### src/rtl/demux_pkg.sv
// Shared types and default widths for the registered 1:2 stream demultiplexer.
// Latency: n/a (declarations only).
// Backpressure: n/a.
package demux_pkg;

    // Route FSM: IDLE follows S, LOCKk pins the route until a packet's last beat.
    typedef enum logic [1:0] {
        IDLE  = 2'd0,
        LOCK0 = 2'd1,
        LOCK1 = 2'd2
    } demux_state_t;

    localparam int DEMUX_WIDTH = 8;
    localparam int DEMUX_CNT_W = 8;

endpackage

### src/rtl/out_slot.sv
// One-entry valid/ready output register holding {data, last}.
// Latency: a beat loaded at edge n is presented in the cycle after edge n.
// Backpressure: holds its contents while valid && !ready; the owner must load only when empty or draining.
//
// Ports:
//   clk, rst         clock, synchronous active-high reset
//   load             write din/din_last and set valid at the next edge
//   din, din_last    beat to store
//   ready            consumer ready; with valid forms the drain handshake
//   valid            slot holds a beat
//   dout, dout_last  stored beat
module out_slot
    import demux_pkg::*;
#(
    parameter int WIDTH = DEMUX_WIDTH
) (
    input  logic             clk,
    input  logic             rst,
    input  logic             load,
    input  logic [WIDTH-1:0] din,
    input  logic             din_last,
    input  logic             ready,
    output logic             valid,
    output logic [WIDTH-1:0] dout,
    output logic             dout_last
);

    always_ff @(posedge clk) begin
        if (rst) begin
            valid     <= 1'b0;
            dout      <= '0;
            dout_last <= 1'b0;
        end else if (load) begin
            // Covers both an empty slot and a same-cycle drain plus refill.
            valid     <= 1'b1;
            dout      <= din;
            dout_last <= din_last;
        end else if (valid && ready) begin
            // Data is left in place after a drain; only valid drops.
            valid     <= 1'b0;
        end
    end

endmodule

### src/rtl/demux1_2_reg.sv
// Registered 1:2 stream demultiplexer with packet-level route lock and per-output packet counters.
// Latency: one cycle from input accept to Yk_valid; 1 beat/cycle when the target output is ready.
// Backpressure: I_ready follows the target slot only; a stalled target blocks the input even if the other output is free.
//
// Ports:
//   clk, rst                     clock, synchronous active-high reset
//   I, I_last, I_valid, I_ready  input stream (I_ready is the only combinational output)
//   S                            route select, 0 = Y0, 1 = Y1, honoured only between packets
//   Yk, Yk_last, Yk_valid, Yk_ready  output streams k = 0, 1
//   cnt0, cnt1                   wrapping count of packets delivered on Y0 / Y1
module demux1_2_reg
    import demux_pkg::*;
#(
    parameter int WIDTH = DEMUX_WIDTH,
    parameter int CNT_W = DEMUX_CNT_W
) (
    input  logic             clk,
    input  logic             rst,
    input  logic [WIDTH-1:0] I,
    input  logic             I_last,
    input  logic             I_valid,
    output logic             I_ready,
    input  logic             S,
    output logic [WIDTH-1:0] Y0,
    output logic             Y0_last,
    output logic             Y0_valid,
    input  logic             Y0_ready,
    output logic [WIDTH-1:0] Y1,
    output logic             Y1_last,
    output logic             Y1_valid,
    input  logic             Y1_ready,
    output logic [CNT_W-1:0] cnt0,
    output logic [CNT_W-1:0] cnt1
);

    demux_state_t state;
    logic         target;
    logic         tgt_valid;
    logic         tgt_ready;
    logic         accept;
    logic         load0;
    logic         load1;

    // Route target: S only matters between packets.
    always_comb begin
        target = S;
        case (state)
            LOCK0:   target = 1'b0;
            LOCK1:   target = 1'b1;
            default: target = S;
        endcase
    end

    assign tgt_valid = target ? Y1_valid : Y0_valid;
    assign tgt_ready = target ? Y1_ready : Y0_ready;

    // Ready is independent of I_valid so upstream can gate valid on it freely.
    assign I_ready = !rst && (!tgt_valid || tgt_ready);
    assign accept  = I_valid && I_ready;
    assign load0   = accept && !target;
    assign load1   = accept &&  target;

    always_ff @(posedge clk) begin
        if (rst) begin
            state <= IDLE;
        end else if (accept) begin
            case (state)
                IDLE: begin
                    // A single-beat packet never leaves IDLE.
                    if (!I_last) begin
                        state <= S ? LOCK1 : LOCK0;
                    end
                end
                LOCK0, LOCK1: begin
                    if (I_last) begin
                        state <= IDLE;
                    end
                end
                default: state <= IDLE;
            endcase
        end
    end

    out_slot #(.WIDTH(WIDTH)) u_slot0 (
        .clk       (clk),
        .rst       (rst),
        .load      (load0),
        .din       (I),
        .din_last  (I_last),
        .ready     (Y0_ready),
        .valid     (Y0_valid),
        .dout      (Y0),
        .dout_last (Y0_last)
    );

    out_slot #(.WIDTH(WIDTH)) u_slot1 (
        .clk       (clk),
        .rst       (rst),
        .load      (load1),
        .din       (I),
        .din_last  (I_last),
        .ready     (Y1_ready),
        .valid     (Y1_valid),
        .dout      (Y1),
        .dout_last (Y1_last)
    );

    // A packet counts as delivered when its last beat leaves the slot.
    always_ff @(posedge clk) begin
        if (rst) begin
            cnt0 <= '0;
            cnt1 <= '0;
        end else begin
            if (Y0_valid && Y0_ready && Y0_last) begin
                cnt0 <= cnt0 + 1'b1;
            end
            if (Y1_valid && Y1_ready && Y1_last) begin
                cnt1 <= cnt1 + 1'b1;
            end
        end
    end

endmodule

### config.mk
export PLATFORM = ihp-sg13g2
export DESIGN_NAME = demux1_2_reg
export DESIGN_NICKNAME = d
export VERILOG_FILES = /design/src/rtl/demux_pkg.sv /design/src/rtl/out_slot.sv /design/src/rtl/demux1_2_reg.sv
export SDC_FILE = /design/constraint.sdc
export NUM_CORES = 1
export LEC_CHECK = 0
export BUFFER_PORTS_ARGS = -buffer_cell sg13g2_buf_2
export CAP_MARGIN = 20
export CORE_MARGIN = 20
export CORE_UTILIZATION = 25
export CTS_CLUSTER_DIAMETER = 60
export DETAILED_ROUTE_END_ITERATION = 10
export PLACE_DENSITY = 0.51
export SYNTH_ARGS = -nofsm -noshare
export SYNTH_HDL_FRONTEND = slang
export SYNTH_SLANG_ARGS = --single-unit
### constraint.sdc
create_clock -name clk -period 1.8 [get_ports clk]
set_clock_uncertainty 0.1 [all_clocks]
set_input_delay 0.36 -clock clk [delete_from_list [all_inputs] [get_ports clk]]
set_output_delay 0.36 -clock clk [all_outputs]
set_load 0.02 [all_outputs]
==> Word-level counts from Yosys, hierarchy flattened <==
Cells that the tools add are included.
{ "totals": {"register_bits": 38, "inputBits": 15, "output_inout_bits": 37, "elab_cells": 43} }
{ "classes": {"add_sub_neg": 2, "eq_ne": 4, "muxes": 11, "reduce_logical": 17} }
{ "ops": {"columns": ["operator", "count"], "rows": [
  ["adder 8 x 1 -> 8 bit, second input constant", 2],
  ["logical AND 1 bit", 8],
  ["two-way mux 1 bit", 6],
  ["two-way mux 2 bit", 3],
  ["inequality test 2 bit, second input constant", 2],
  ["case mux 2 bit (2 select lines)", 1],
  ["nonzero test 2 bit", 2],
  ["zero test 1 bit", 3],
  ["AND reduction 3 bit", 1],
  ["== test 2 x 1 -> 1 bit, second input constant", 1],
  ["== test 2 bit, second input constant", 1],
  ["zero test 2 bit", 1],
  ["case mux 1 bit (2 select lines)", 1],
  ["OR reduction 2 bit", 1],
  ["logical OR 1 bit", 1]
]} }

==> Longest topological paths before layout <==
Gate-level depths: netlist (run 1).
{ "logic_depth": {"depth_word": 9, "ltp_mapped": 6, "depth_no_buf": 5} }

==> Cells and area by module <==
Synthesis (run 1) repeated with hierarchy kept, for this count alone.
{ "hier_totals": {"cells_unflattened": 194, "hier_area_um2": 3656.0} }
{ "modules_own_cells": {"columns": ["module", "instances", "cells_each", "area_per_inst_um2", "seq_area_each_um2"], "rows": [
  ["out_slot", 2, 44, 932.6, 489.9],
  ["demux1_2_reg", 1, 106, 1790.8, 881.8]
]} }

==> Worst setup path after synthesis (run 1) <==
OpenSTA, ideal clock, no wires.
{ "synth_path": {"path_type": "input port to output port", "startpoint": "in S", "endpoint": "out I_ready", "arrival_ns": 0.972, "required_ns": 1.340, "path_slack_ns": 0.368, "path_stages": 4, "path_buffers": 0, "cell_sequence": "nor2_2 o21ai_1 mux2_2 nor2_1"} }
{ "synth_between": {"elab_chain_len": 5, "word_cells_on_any_way": 6, "cone_classes": "mux: 3; reduce/logical: 3"} }
{ "synth_lines": {"columns": ["item", "line", "source"], "rows": [
  ["start: declaration", "demux1_2_reg.sv:23", "input logic S,"],
  ["case mux 1 bit (2 select lines) (*)", "demux1_2_reg.sv:47", "case (state)"],
  ["two-way mux 1 bit", "demux1_2_reg.sv:54", "assign tgt_valid = target ? Y1_valid : Y0_valid;"],
  ["zero test 1 bit", "demux1_2_reg.sv:58", "assign I_ready = !rst && (!tgt_valid || tgt_ready);"],
  ["logical OR 1 bit (*)", "demux1_2_reg.sv:58", null],
  ["logical AND 1 bit (*)", "demux1_2_reg.sv:58", null],
  ["end: declaration", "demux1_2_reg.sv:22", "output logic I_ready,"]
]} }
Mark *: on every way between the ends. The rest lies on a longest branch, timed or not.

==> Worst setup path after layout (run 1) <==
{ "layout_path": {"startpoint": "reg state[1]", "endpoint": "out I_ready"} }
{ "layout_between": {"elab_chain_len": 6, "word_cells_on_any_way": 8, "cone_classes": "eq/ne: 2; mux: 3; reduce/logical: 3"} }
{ "layout_lines": {"columns": ["item", "line", "source"], "rows": [
  ["start: declaration", "demux1_2_reg.sv:36", "demux_state_t state;"],
  ["start signal: assignment", "demux1_2_reg.sv:71", "state <= S ? LOCK1 : LOCK0;"],
  ["== test 2 bit or == test 2 x 1 -> 1 bit (tied branches)", "demux1_2_reg.sv:47", null],
  ["case mux 1 bit (2 select lines) (*)", "demux1_2_reg.sv:47", null],
  ["two-way mux 1 bit", "demux1_2_reg.sv:54", null],
  ["zero test 1 bit", "demux1_2_reg.sv:58", null],
  ["logical OR 1 bit (*)", "demux1_2_reg.sv:58", null],
  ["logical AND 1 bit (*)", "demux1_2_reg.sv:58", null]
]} }
Marks and branches as above.

==> results of run 1 <==
==> state kept, by name, indices dropped and copies added (netlist names) <==
signal,cells
state,2
cnt0,8
u_slot0.valid,1
u_slot1.dout,8
u_slot1.dout_last,1
u_slot1.valid,1
u_slot0.dout,8
cnt1,8
u_slot0.dout_last,1
==> where the power goes <==
group | internal, uW | switching, uW
Clock | 186 | 190
Sequential | 1170 | 9.54
Combinational | 50.6 | 62.7
Total | 1400 | 263
==> stage by stage <==
step | total power [uW] | utilization, % | cells | hold slack (ns)
finish | 1670 | 33.2 | 271 | 0.212
global route | 1730 | 33.2 | 271 | 0.182
CTS | 1690 | 33.2 | 271 | 0.194
detailed placement | 1310 | 32.0 | 260 | 0.200
global placement | 1300 | 32.0 | 260 | 0.191
floorplan | 1260 | - | 205 | 0.211
==> how the worst max path moves through the flow <==
| stage | start | end | slack, ns | depth (start not counted) |
|---|---|---|---|---|
| 2_1_floorplan | S | I_ready | 0.37 | 4 |
| 3_3_place_gp | S | I_ready | 0.24 | 6 |
| 3_5_place_dp | S | I_ready | 0.21 | 6 |
| 4_1_cts | state[1] | I_ready | 0.16 | 5 |
| 5_1_grt | state[1] | I_ready | 0.06 | 5 |
| 6_report | state[1] | I_ready | 0.18 | 5 |
==> layout make-up <==
type | instances | area, sq um | area share, %
clock inverters | 2 | 10.9 | 0.266
inverters | 4 | 21.8 | 0.533
repair buffers | 61 | 553 | 13.5
flip-flops and latches | 38 | 1860 | 45.6
multi-input cells | 119 | 1230 | 30.2
tie cells | 38 | 276 | 6.75
clock buffers | 9 | 131 | 3.20
==> layout by cell type, fill, tap and decap left out, drive strengths merged <==
master,instances
tiehi,38
xnor2,6
nor2b,2
xor2,10
and4,2
and2,9
buf,70
dfrbpq,38
nor4,1
nand2,16
nand3,6
nand2b,11
o21ai,4
a22oi,1
mux2,10
nand4,3
inv,6
nor3,2
nor2,24
a21oi,12
==> cell families after synthesis <==
kind of cell,count (synthesis)
other cells,1
mux,10
xor+xnor,16
simple gates,76
compound gates,17
buf+inv,10
flops,38
==> worst max-delay path: cells and delay by family (launching register included) <==
kind                   cells  cell delay (ns)
DFF                        1             0.23
buffers and inverters      1             0.11
muxes                      1             0.25
AOI/OAI and AO/OA          1             0.23
and+or+nand+nor            2             0.11
==> layer usage <==
layer   vias up  share of wire (%)
Metal1      752                  -
Metal2      531                 52
Metal3        0                 48
Metal4        0                  0
Metal5        -                  0
==> results.py, run 1 <==
metrics = {
    "place": {
        "dp_hpwl_microns": 4770,
        "port_buffers": 51,
        "placed_area_sq_um": 3940,
        "pre_cts_slack_ns": 0.210,
        "gp_congestion": 0.518,
    },
    "logic_synthesis": {
        "synth-xor-area-share_pct": 7.28,
        "ys_seq_area_share_pct": 58.4,
        "ys_seq_elements": 38,
        "yosys_warnings": 1,
        "synth_comb_area_leader": "simple AND/OR/NAND/NOR gates",
        "synth_most_common_cell": "dfrbpq_1",
        "yosysTopAreaCellShare_pct": 58.4,
        "synth_compound_area_share_pct": 5.23,
        "syn_inst": 168,
        "ys_top_cells_by_count": "38 x dfrbpq_1, 23 x nor2_1, 16 x nand2_1",
        "synth_cell_type_count": 25,
        "syn-mean-instance-area_sq_um": 19.0,
        "synth_ff_type": "dfrbpq_1",
        "syn_area_sq_um": 3190,
        "yosys.area.top_type": "dfrbpq_1",
        "synthSimpleGateAreaFrac_pct": 20.4,
        "muxShareOfSynthArea_pct": 5.75,
        "synthTopCellsByArea": "dfrbpq_1 58%, nor2_1 5.2%, mux2_1 5.1%",
    },
    "power_and_ir_drop": {
        "power.leakage_uw": 0.524,
        "ir_drop_mv": 2.22,
        "powerDensity_nw_per_um2": 408,
    },
    "route": {
        "metal2_length_microns": 3130,
        "first_pass_iters": 4,
        "drt_iter0_markers": 33,
        "via_count": 1283,
        "route.detailed.drc": 0,
        "wl_metal3_microns": 2930,
        "wl_per_cell_microns": 22.4,
        "dr_wl_metal4_microns": 0,
        "wirelength_microns": 6060,
        "postRouteAntennaNets": 0,
        "viasPerCell": 4.73,
    },
    "clock_tree": {
        "root_buffer": "buf_4",
        "ctsHoldBuffers": 0,
        "cts_setup_buffers": 0,
        "cts.sinks": 38,
        "cts_inserted_buffers": 9,
        "clk_latency_ns": 0.23,
        "cts_max_path_buffers": 2,
        "cts_tree": "built",
        "htreeDepth": 3,
        "clkTransAtPathRegs_ns": 0.04,
        "postCtsResizedCells": 0,
    },
    "floorplan": {
        "num_rows": 29,
        "die_y_microns": 153,
        "die_area_sq_um": 23400,
        "ios": 52,
        "start_util_pct": 25.9,
        "taps": 0,
        "die-width_microns": 153,
        "core_sq_um": 12300,
    },
    "timing": {
        "min_period_over_period_pct": 90.1,
        "tightest_slew_ns": 0.368,
        "final_hold_viol_count": 0,
        "drv_fanout": 0,
        "fmax_mhz": 617,
        "setup_viol": 0,
        "maxSlewViolCount": 0,
        "rsz0062_at_grt": "no",
        "setup_slack_ns": 0.178,
        "finalSetupTns_ns": 0,
        "max_slew_margin_pct": 85.3,
        "post-route-min-period_ns": 1.62,
    },
    "global_route": {
        "grt_util_all_layers_pct": 3.83,
        "grt_overflow": 0,
        "metal4_usage_pct": 0,
        "grt_pass1_vias": 1466,
        "grt_max_degree": 9,
        "antenna_found_initial": 0,
        "metal2_usage_pct": 8.95,
        "busiest_layer": "Metal2",
        "grt_pass1_wl_microns": 9440,
        "grtUsagemetal3_pct": 6.61,
    },
    "min_path": {
        "hold_end": "u_slot0.dout[0]",
        "min_path_cells": 3,
        "hp-class": "in2reg",
        "hp-start": "I[0]",
    },
    "setup_path": {
        "r2r-end": "u_slot1.dout[7]",
        "path_max_fanout": 5,
        "crit_path_max_incr_delay_ns": 0.25,
        "crit_path_top_delay_cell": "mux2_2",
        "startpoint_type": "flop",
        "worstPathArrival_ns": 1.16,
        "reg2reg_slack_ns": 0.42,
        "crit_path_end_kind": "output pin",
        "r2r_cells": 6,
        "crit_type": "reg2out",
        "crit-reg2reg-launch": "state[1]",
        "cp_cell_sequence": "nor2_2 -> o21ai_1 -> mux2_2 -> nor2_1 -> buf_2",
        "required_ns": 1.34,
    },
    "layout": {
        "fin_nets": 286,
        "drive_above_1_share_pct": 24.7,
        "areaGrowthSynthToFinish_pct": 28.1,
        "antennaDiodeCount": 0,
        "design_area_sq_um": 4090,
        "fill_cells": 833,
    },
    "status": {
        "status": "finished clean",
    },
    "run": {
        "drv_cap": 0,
    },
}
Note: power is estimated with default switching activity, not from simulation.
==> run 2, diff against run 1 <==
--- a/config.mk
+++ b/config.mk
@@ -7,7 +7,6 @@
 export LEC_CHECK = 0
 export BUFFER_PORTS_ARGS = -buffer_cell sg13g2_buf_2
 export CAP_MARGIN = 20
-export CORE_MARGIN = 20
 export CORE_UTILIZATION = 25
 export CTS_CLUSTER_DIAMETER = 60
 export DETAILED_ROUTE_END_ITERATION = 10
==> run 2 against run 1 <==
  * Clock power hardly changed
  * Cell count is the same
  * Via count is 0.62% higher
  * Sequential share of layout area rose by 0.16 points
  * Register-to-register slack is essentially flat
  * Power about the same
  * First-iteration DRC count is 15% lower
  * Cell area down 0.36%
  * Fmax fell by 1.1%
  * Flip-flop and latch count did not move
  * Core utilization fell by 0.12 points
  * Highest routed layer unchanged
==> results.py, run 2 (synthesis results as in run 1) <==
metrics = {
    "route": {
        "route.detailed.drc": 0,
        "wirelength_microns": 5780,
        "postRouteAntennaNets": 0,
        "drt_iter0_markers": 28,
        "wl_per_cell_microns": 21.3,
        "via_count": 1291,
        "viasPerCell": 4.76,
        "first_pass_iters": 3,
    },
    "timing": {
        "finalSetupTns_ns": 0,
        "rsz0062_at_grt": "no",
        "post-route-min-period_ns": 1.64,
        "max_slew_margin_pct": 88.1,
        "final_hold_viol_count": 0,
        "setup_viol": 0,
        "fmax_mhz": 610,
        "tightest_slew_ns": 0.299,
        "min_period_over_period_pct": 91.1,
        "drv_fanout": 0,
        "maxSlewViolCount": 0,
    },
    "clock_tree": {
        "cts.sinks": 38,
        "clk_latency_ns": 0.23,
        "postCtsResizedCells": 0,
        "clkTransAtPathRegs_ns": 0.04,
        "cts_max_path_buffers": 2,
        "root_buffer": "buf_4",
        "htreeDepth": 3,
        "cts_tree": "built",
        "cts_inserted_buffers": 9,
        "ctsHoldBuffers": 0,
        "cts_setup_buffers": 0,
    },
    "floorplan": {
        "start_util_pct": 25.9,
        "num_rows": 29,
        "core_sq_um": 12300,
        "die_y_microns": 148,
        "die-width_microns": 148,
        "ios": 52,
        "taps": 0,
        "die_area_sq_um": 21900,
    },
    "min_path": {
        "hp-class": "in2reg",
        "hp-start": "rst",
        "hold_end": "u_slot0.dout_last",
        "min_path_cells": 2,
    },
    "layout": {
        "areaGrowthSynthToFinish_pct": 27.6,
        "drive_above_1_share_pct": 24.7,
        "antennaDiodeCount": 0,
        "fill_cells": 845,
        "fin_util_pct": 33.1,
        "layout_commonest_cell": "buf_2",
        "final_cell_mix": "53 x buf_2, 38 x dfrbpq_1, 38 x tiehi",
        "fin_nets": 286,
        "multi_input_area_sq_um": 1230,
        "seqCellArea_sq_um": 1860,
    },
    "setup_path": {
        "required_ns": 1.34,
        "crit_path_end_kind": "output pin",
        "crit_type": "reg2out",
        "r2r_cells": 6,
        "worstPathArrival_ns": 1.18,
        "crit-reg2reg-launch": "state[1]",
        "path_max_fanout": 5,
        "r2r-end": "u_slot1.dout[3]",
        "startpoint_type": "flop",
        "reg2reg_slack_ns": 0.42,
    },
    "place": {
        "port_buffers": 51,
        "dp_hpwl_microns": 4520,
        "gp_congestion": 0.509,
    },
    "status": {
        "status": "finished clean",
    },
    "global_route": {
        "grt_pass1_vias": 1388,
        "grt_util_all_layers_pct": 3.84,
        "antenna_found_initial": 0,
        "grt_overflow": 0,
        "grt_max_degree": 9,
        "grt_pass1_wl_microns": 8830,
    },
    "power_and_ir_drop": {
        "power.leakage_uw": 0.522,
        "powerDensity_nw_per_um2": 409,
        "ir_drop_mv": 1.83,
    },
    "run": {
        "drv_cap": 0,
    },
}
-- run 2: changes by cell type in the layout (fill, tap and decap cells not counted) --
| cell | before | now |
|---|---|---|
| buf_2 | 52 | 53 |
| buf_8 | 1 | 0 |
-- run 2: how the worst max path moves through the flow --
stage,cells past startpoint,slack (ns),from,end
final,5,0.16,state[1],I_ready
after global routing,5,0.06,state[1],I_ready
after floorplan,4,0.37,S,I_ready
after detailed placement,6,0.20,S,I_ready
after CTS,5,0.14,state[1],I_ready
after global placement,6,0.23,S,I_ready
-- run 2: power breakdown --
part           internal, uW  total (uW)  switching, uW
combinational          48.7         110           61.6
clock                   186         380            194
sequential             1170        1180           9.15
total                  1400        1670            264
-- run 2: area by class of cell --
class	instances	share of cell area, %
Sequential cell	38	45.7
Multi-Input combinational cell	119	30.3
Timing Repair Buffer	61	13.2
Tie cell	38	6.77
Clock buffer	9	3.21
Inverter	4	0.535
Clock inverter	2	0.267
-- run 2: layer usage --
layer	wire length, microns	track usage (%)	vias up	part of all wire [%]
Metal4	0	0	0	0
Metal5	0	0	-	0
Metal3	2860	6.73	0	50
Metal1	-	-	750	-
Metal2	2920	8.84	541	50
-- run 2: stage by stage --
stage / area (sq um) / hold slack [ns] / instances / setup slack [ns] / total power (uW)
2_1_floorplan: 3460 / 0.211 / 205 / 0.368 / 1260
3_3_place_gp: 3930 / 0.191 / 260 / 0.225 / 1300
3_5_place_dp: 3930 / 0.201 / 260 / 0.204 / 1300
4_1_cts: 4070 / 0.198 / 271 / 0.145 / 1690
5_1_grt: 4070 / 0.190 / 271 / 0.0577 / 1740
6_report: 4070 / 0.206 / 271 / 0.160 / 1670
-- run 2: critical path: stages, from the launching register on --
cell and delay, ns:
dfrbpq_1 0.23, nor2_2 0.05, o21ai_1 0.24, mux2_2 0.26
nor2_1 0.07, buf_2 0.11
==> run 3, diff against run 2 <==
--- a/config.mk
+++ b/config.mk
@@ -5,12 +5,13 @@
 export SDC_FILE = /design/constraint.sdc
 export NUM_CORES = 1
 export LEC_CHECK = 0
+export ABC_AREA = 1
 export BUFFER_PORTS_ARGS = -buffer_cell sg13g2_buf_2
 export CAP_MARGIN = 20
 export CORE_UTILIZATION = 25
 export CTS_CLUSTER_DIAMETER = 60
 export DETAILED_ROUTE_END_ITERATION = 10
-export PLACE_DENSITY = 0.51
+export PLACE_DENSITY = 0.5
 export SYNTH_ARGS = -nofsm -noshare
 export SYNTH_HDL_FRONTEND = slang
 export SYNTH_SLANG_ARGS = --single-unit
==> run 3 against run 2 <==
  * Fmax is 14% higher
  * Die area rose by 5.6%
  * Register-to-register slack improved by 0.13 ns
  * Critical path depth is 2 higher
  * Synthesized cell count up 32%
  * Cell count up 20%
  * Highest routed layer is now Metal4
==> results.py, run 3 <==
metrics = {
    "status": {
        "status": "finished clean",
    },
    "run": {
        "drv_cap": 0,
    },
    "timing": {
        "min_period_over_period_pct": 80.2,
        "tightest_slew_ns": 0.258,
        "timing.hold.ws_ns": 0.188,
        "drv_fanout": 0,
        "max_slew_margin_pct": 89.7,
        "rsz0062_at_grt": "no",
        "final_hold_viol_count": 0,
        "setup_slack_ns": 0.356,
        "fmax_mhz": 692,
        "setup_viol": 0,
        "post-route-min-period_ns": 1.44,
        "finalSetupTns_ns": 0,
        "maxSlewViolCount": 0,
    },
    "clock_tree": {
        "cts_inserted_buffers": 9,
        "ctsHoldBuffers": 0,
        "postCtsResizedCells": 0,
        "cts_tree": "built",
        "clk_latency_ns": 0.23,
        "cts_setup_buffers": 0,
        "htreeDepth": 3,
        "cts_max_path_buffers": 2,
        "clkTransAtPathRegs_ns": 0.04,
        "cts.sinks": 38,
        "root_buffer": "buf_4",
    },
    "layout": {
        "fin_cells": 324,
        "layout_commonest_cell": "buf_2",
        "multi_input_area_sq_um": 1220,
        "areaGrowthSynthToFinish_pct": 24.7,
        "fill_cells": 913,
        "seqCellArea_sq_um": 1860,
        "drive_above_1_share_pct": 25.3,
        "antennaDiodeCount": 0,
        "final_cell_mix": "51 x buf_2, 38 x dfrbpq_1, 38 x tiehi",
        "fin_nets": 339,
    },
    "route": {
        "drt_iter0_markers": 65,
        "wl_metal3_microns": 2820,
        "viasPerCell": 4.79,
        "route.detailed.drc": 0,
        "postRouteAntennaNets": 0,
        "top_layer": "Metal4",
        "first_pass_iters": 4,
        "metal2_length_microns": 3720,
        "wirelength_microns": 6610,
        "wl_per_cell_microns": 20.4,
        "via_count": 1552,
        "dr_wl_metal4_microns": 76,
    },
    "place": {
        "port_buffers": 51,
        "gp_congestion": 0.470,
        "dp_hpwl_microns": 5370,
        "placed_cells": 313,
        "pre_cts_slack_ns": 0.387,
    },
    "global_route": {
        "antenna_found_initial": 0,
        "grt_max_degree": 9,
        "grt_util_all_layers_pct": 4.11,
        "grt_pass1_wl_microns": 10300,
        "grt_pass1_vias": 1637,
        "grt_overflow": 0,
    },
    "min_path": {
        "min_path_cells": 2,
        "hold_end": "u_slot0.dout[7]",
        "hp-class": "reg2reg",
        "hp-start": "u_slot0.dout[7]",
    },
    "setup_path": {
        "crit_path_top_delay_cell": "dfrbpq_1",
        "path_max_fanout": 5,
        "cp_cell_sequence": "inv_8 -> nand2_2 -> nand2_2 -> nand2_2 -> nand2b_2 -> nor2b_1 -> buf_2",
        "r2r-end": "u_slot0.dout[2]",
        "crit-reg2reg-launch": "state[0]",
        "required_ns": 1.34,
        "reg2reg_slack_ns": 0.55,
        "critPathLaunch": "state[0]",
        "r2r_cells": 8,
        "crit_path_end_kind": "output pin",
        "crit_path_max_incr_delay_ns": 0.23,
        "worstPathArrival_ns": 0.98,
        "cp_common_cell": "nand2_2",
        "startpoint_type": "flop",
        "crit_type": "reg2out",
    },
    "power_and_ir_drop": {
        "p_sw_uw": 301,
        "p_sw_share_pct": 17.6,
        "power_frac_clock_pct": 22.4,
        "p_seq_share_pct": 69.3,
        "power.leakage_uw": 0.570,
        "ir_drop_mv": 3.12,
        "powerDensity_nw_per_um2": 402,
        "p_int_uw": 1420,
        "comb_power_share_pct": 8.3,
    },
    "floorplan": {
        "core_sq_um": 13200,
        "taps": 0,
        "num_rows": 30,
        "ios": 52,
        "die_y_microns": 152,
        "die-width_microns": 152,
        "die_area_sq_um": 23100,
        "start_util_pct": 25.9,
    },
    "logic_synthesis": {
        "yosys_warnings": 1,
        "syn_inst": 221,
        "ys_seq_area_share_pct": 54.3,
        "synth_most_common_cell": "dfrbpq_1",
        "ys_seq_elements": 38,
        "ys_top_cells_by_count": "38 x dfrbpq_1, 30 x inv_1, 27 x nor2_1",
        "syn-mean-instance-area_sq_um": 15.5,
        "synthTopCellsByArea": "dfrbpq_1 54%, nor2_1 5.7%, a21oi_1 5.3%",
        "yosysTopAreaCellShare_pct": 54.3,
        "synth_ff_type": "dfrbpq_1",
        "yosys.area.top_type": "dfrbpq_1",
        "synth_cell_type_count": 24,
        "syn_area_sq_um": 3430,
    },
}
run 3: cell count changes after synthesis, sizes merged, moves of 3 or more:
cell / previous run / this run
a21oi: 12 / 21
buf: 6 / 9
nor3: 2 / 17
nand2b: 11 / 1
and2: 9 / 3
nand2: 16 / 26
xor2: 10 / 0
nor2b: 2 / 8
mux2: 10 / 0
o21ai: 4 / 11
xnor2: 6 / 0
nand3: 6 / 19
inv: 4 / 36
nor2: 24 / 30
run 3: critical path: cells and delay by family, from the launching register on:
family,cells,cell delay [ns]
DFF,1,0.23
buffers and inverters,2,0.17
and+or+nand+nor,5,0.35
run 3: metal layers:
metal	vias to the layer above	global-route usage [%]
Metal5	-	0
Metal4	0	0
Metal3	8	6.01
Metal2	648	11.0
Metal1	896	-
run 3: cell families after synthesis:
family / after synthesis / synth area share (%)
simple gates: 105 / 27.0
buf+inv: 45 / 9.85
flops: 38 / 54.3
compound gates: 32 / 8.63
other cells: 1 / 0.212
run 3: cell type report:
class	count	share of cell area, %
Sequential cell	38	43.6
Multi-Input combinational cell	137	28.5
Timing Repair Buffer	64	13.0
Tie cell	38	6.45
Inverter	36	5.10
Clock buffer	9	3.06
Clock inverter	2	0.255
run 3: per-stage QoR:
stage / cell area, sq um / util, % / power (uW)
after floorplan: 3690 / - / 1300
after global placement: 4130 / 31.2 / 1350
after detailed placement: 4130 / 31.2 / 1350
after CTS: 4270 / 32.3 / 1740
after global routing: 4270 / 32.3 / 1790
final: 4270 / 32.3 / 1720
run 3: worst max-delay path by stage:
stage	endpoint	cells after the start	slack [ns]
after floorplan	state[0]	8	0.55
after global placement	u_slot0.dout[7]	8	0.41
after detailed placement	u_slot0.dout[7]	8	0.39
after CTS	I_ready	7	0.34
after global routing	I_ready	7	0.22
final	I_ready	7	0.36
run 3: power by group through the flow:
| stage | combinational, uW | clock [uW] | sequential, uW |
|---|---|---|---|
| after global placement | 145 | 0 | 1200 |
| after global routing | 163 | 436 | 1190 |
| after floorplan | 80.8 | 0 | 1220 |
| final | 143 | 385 | 1190 |
| after CTS | 145 | 401 | 1190 |
| after detailed placement | 144 | 0 | 1200 |
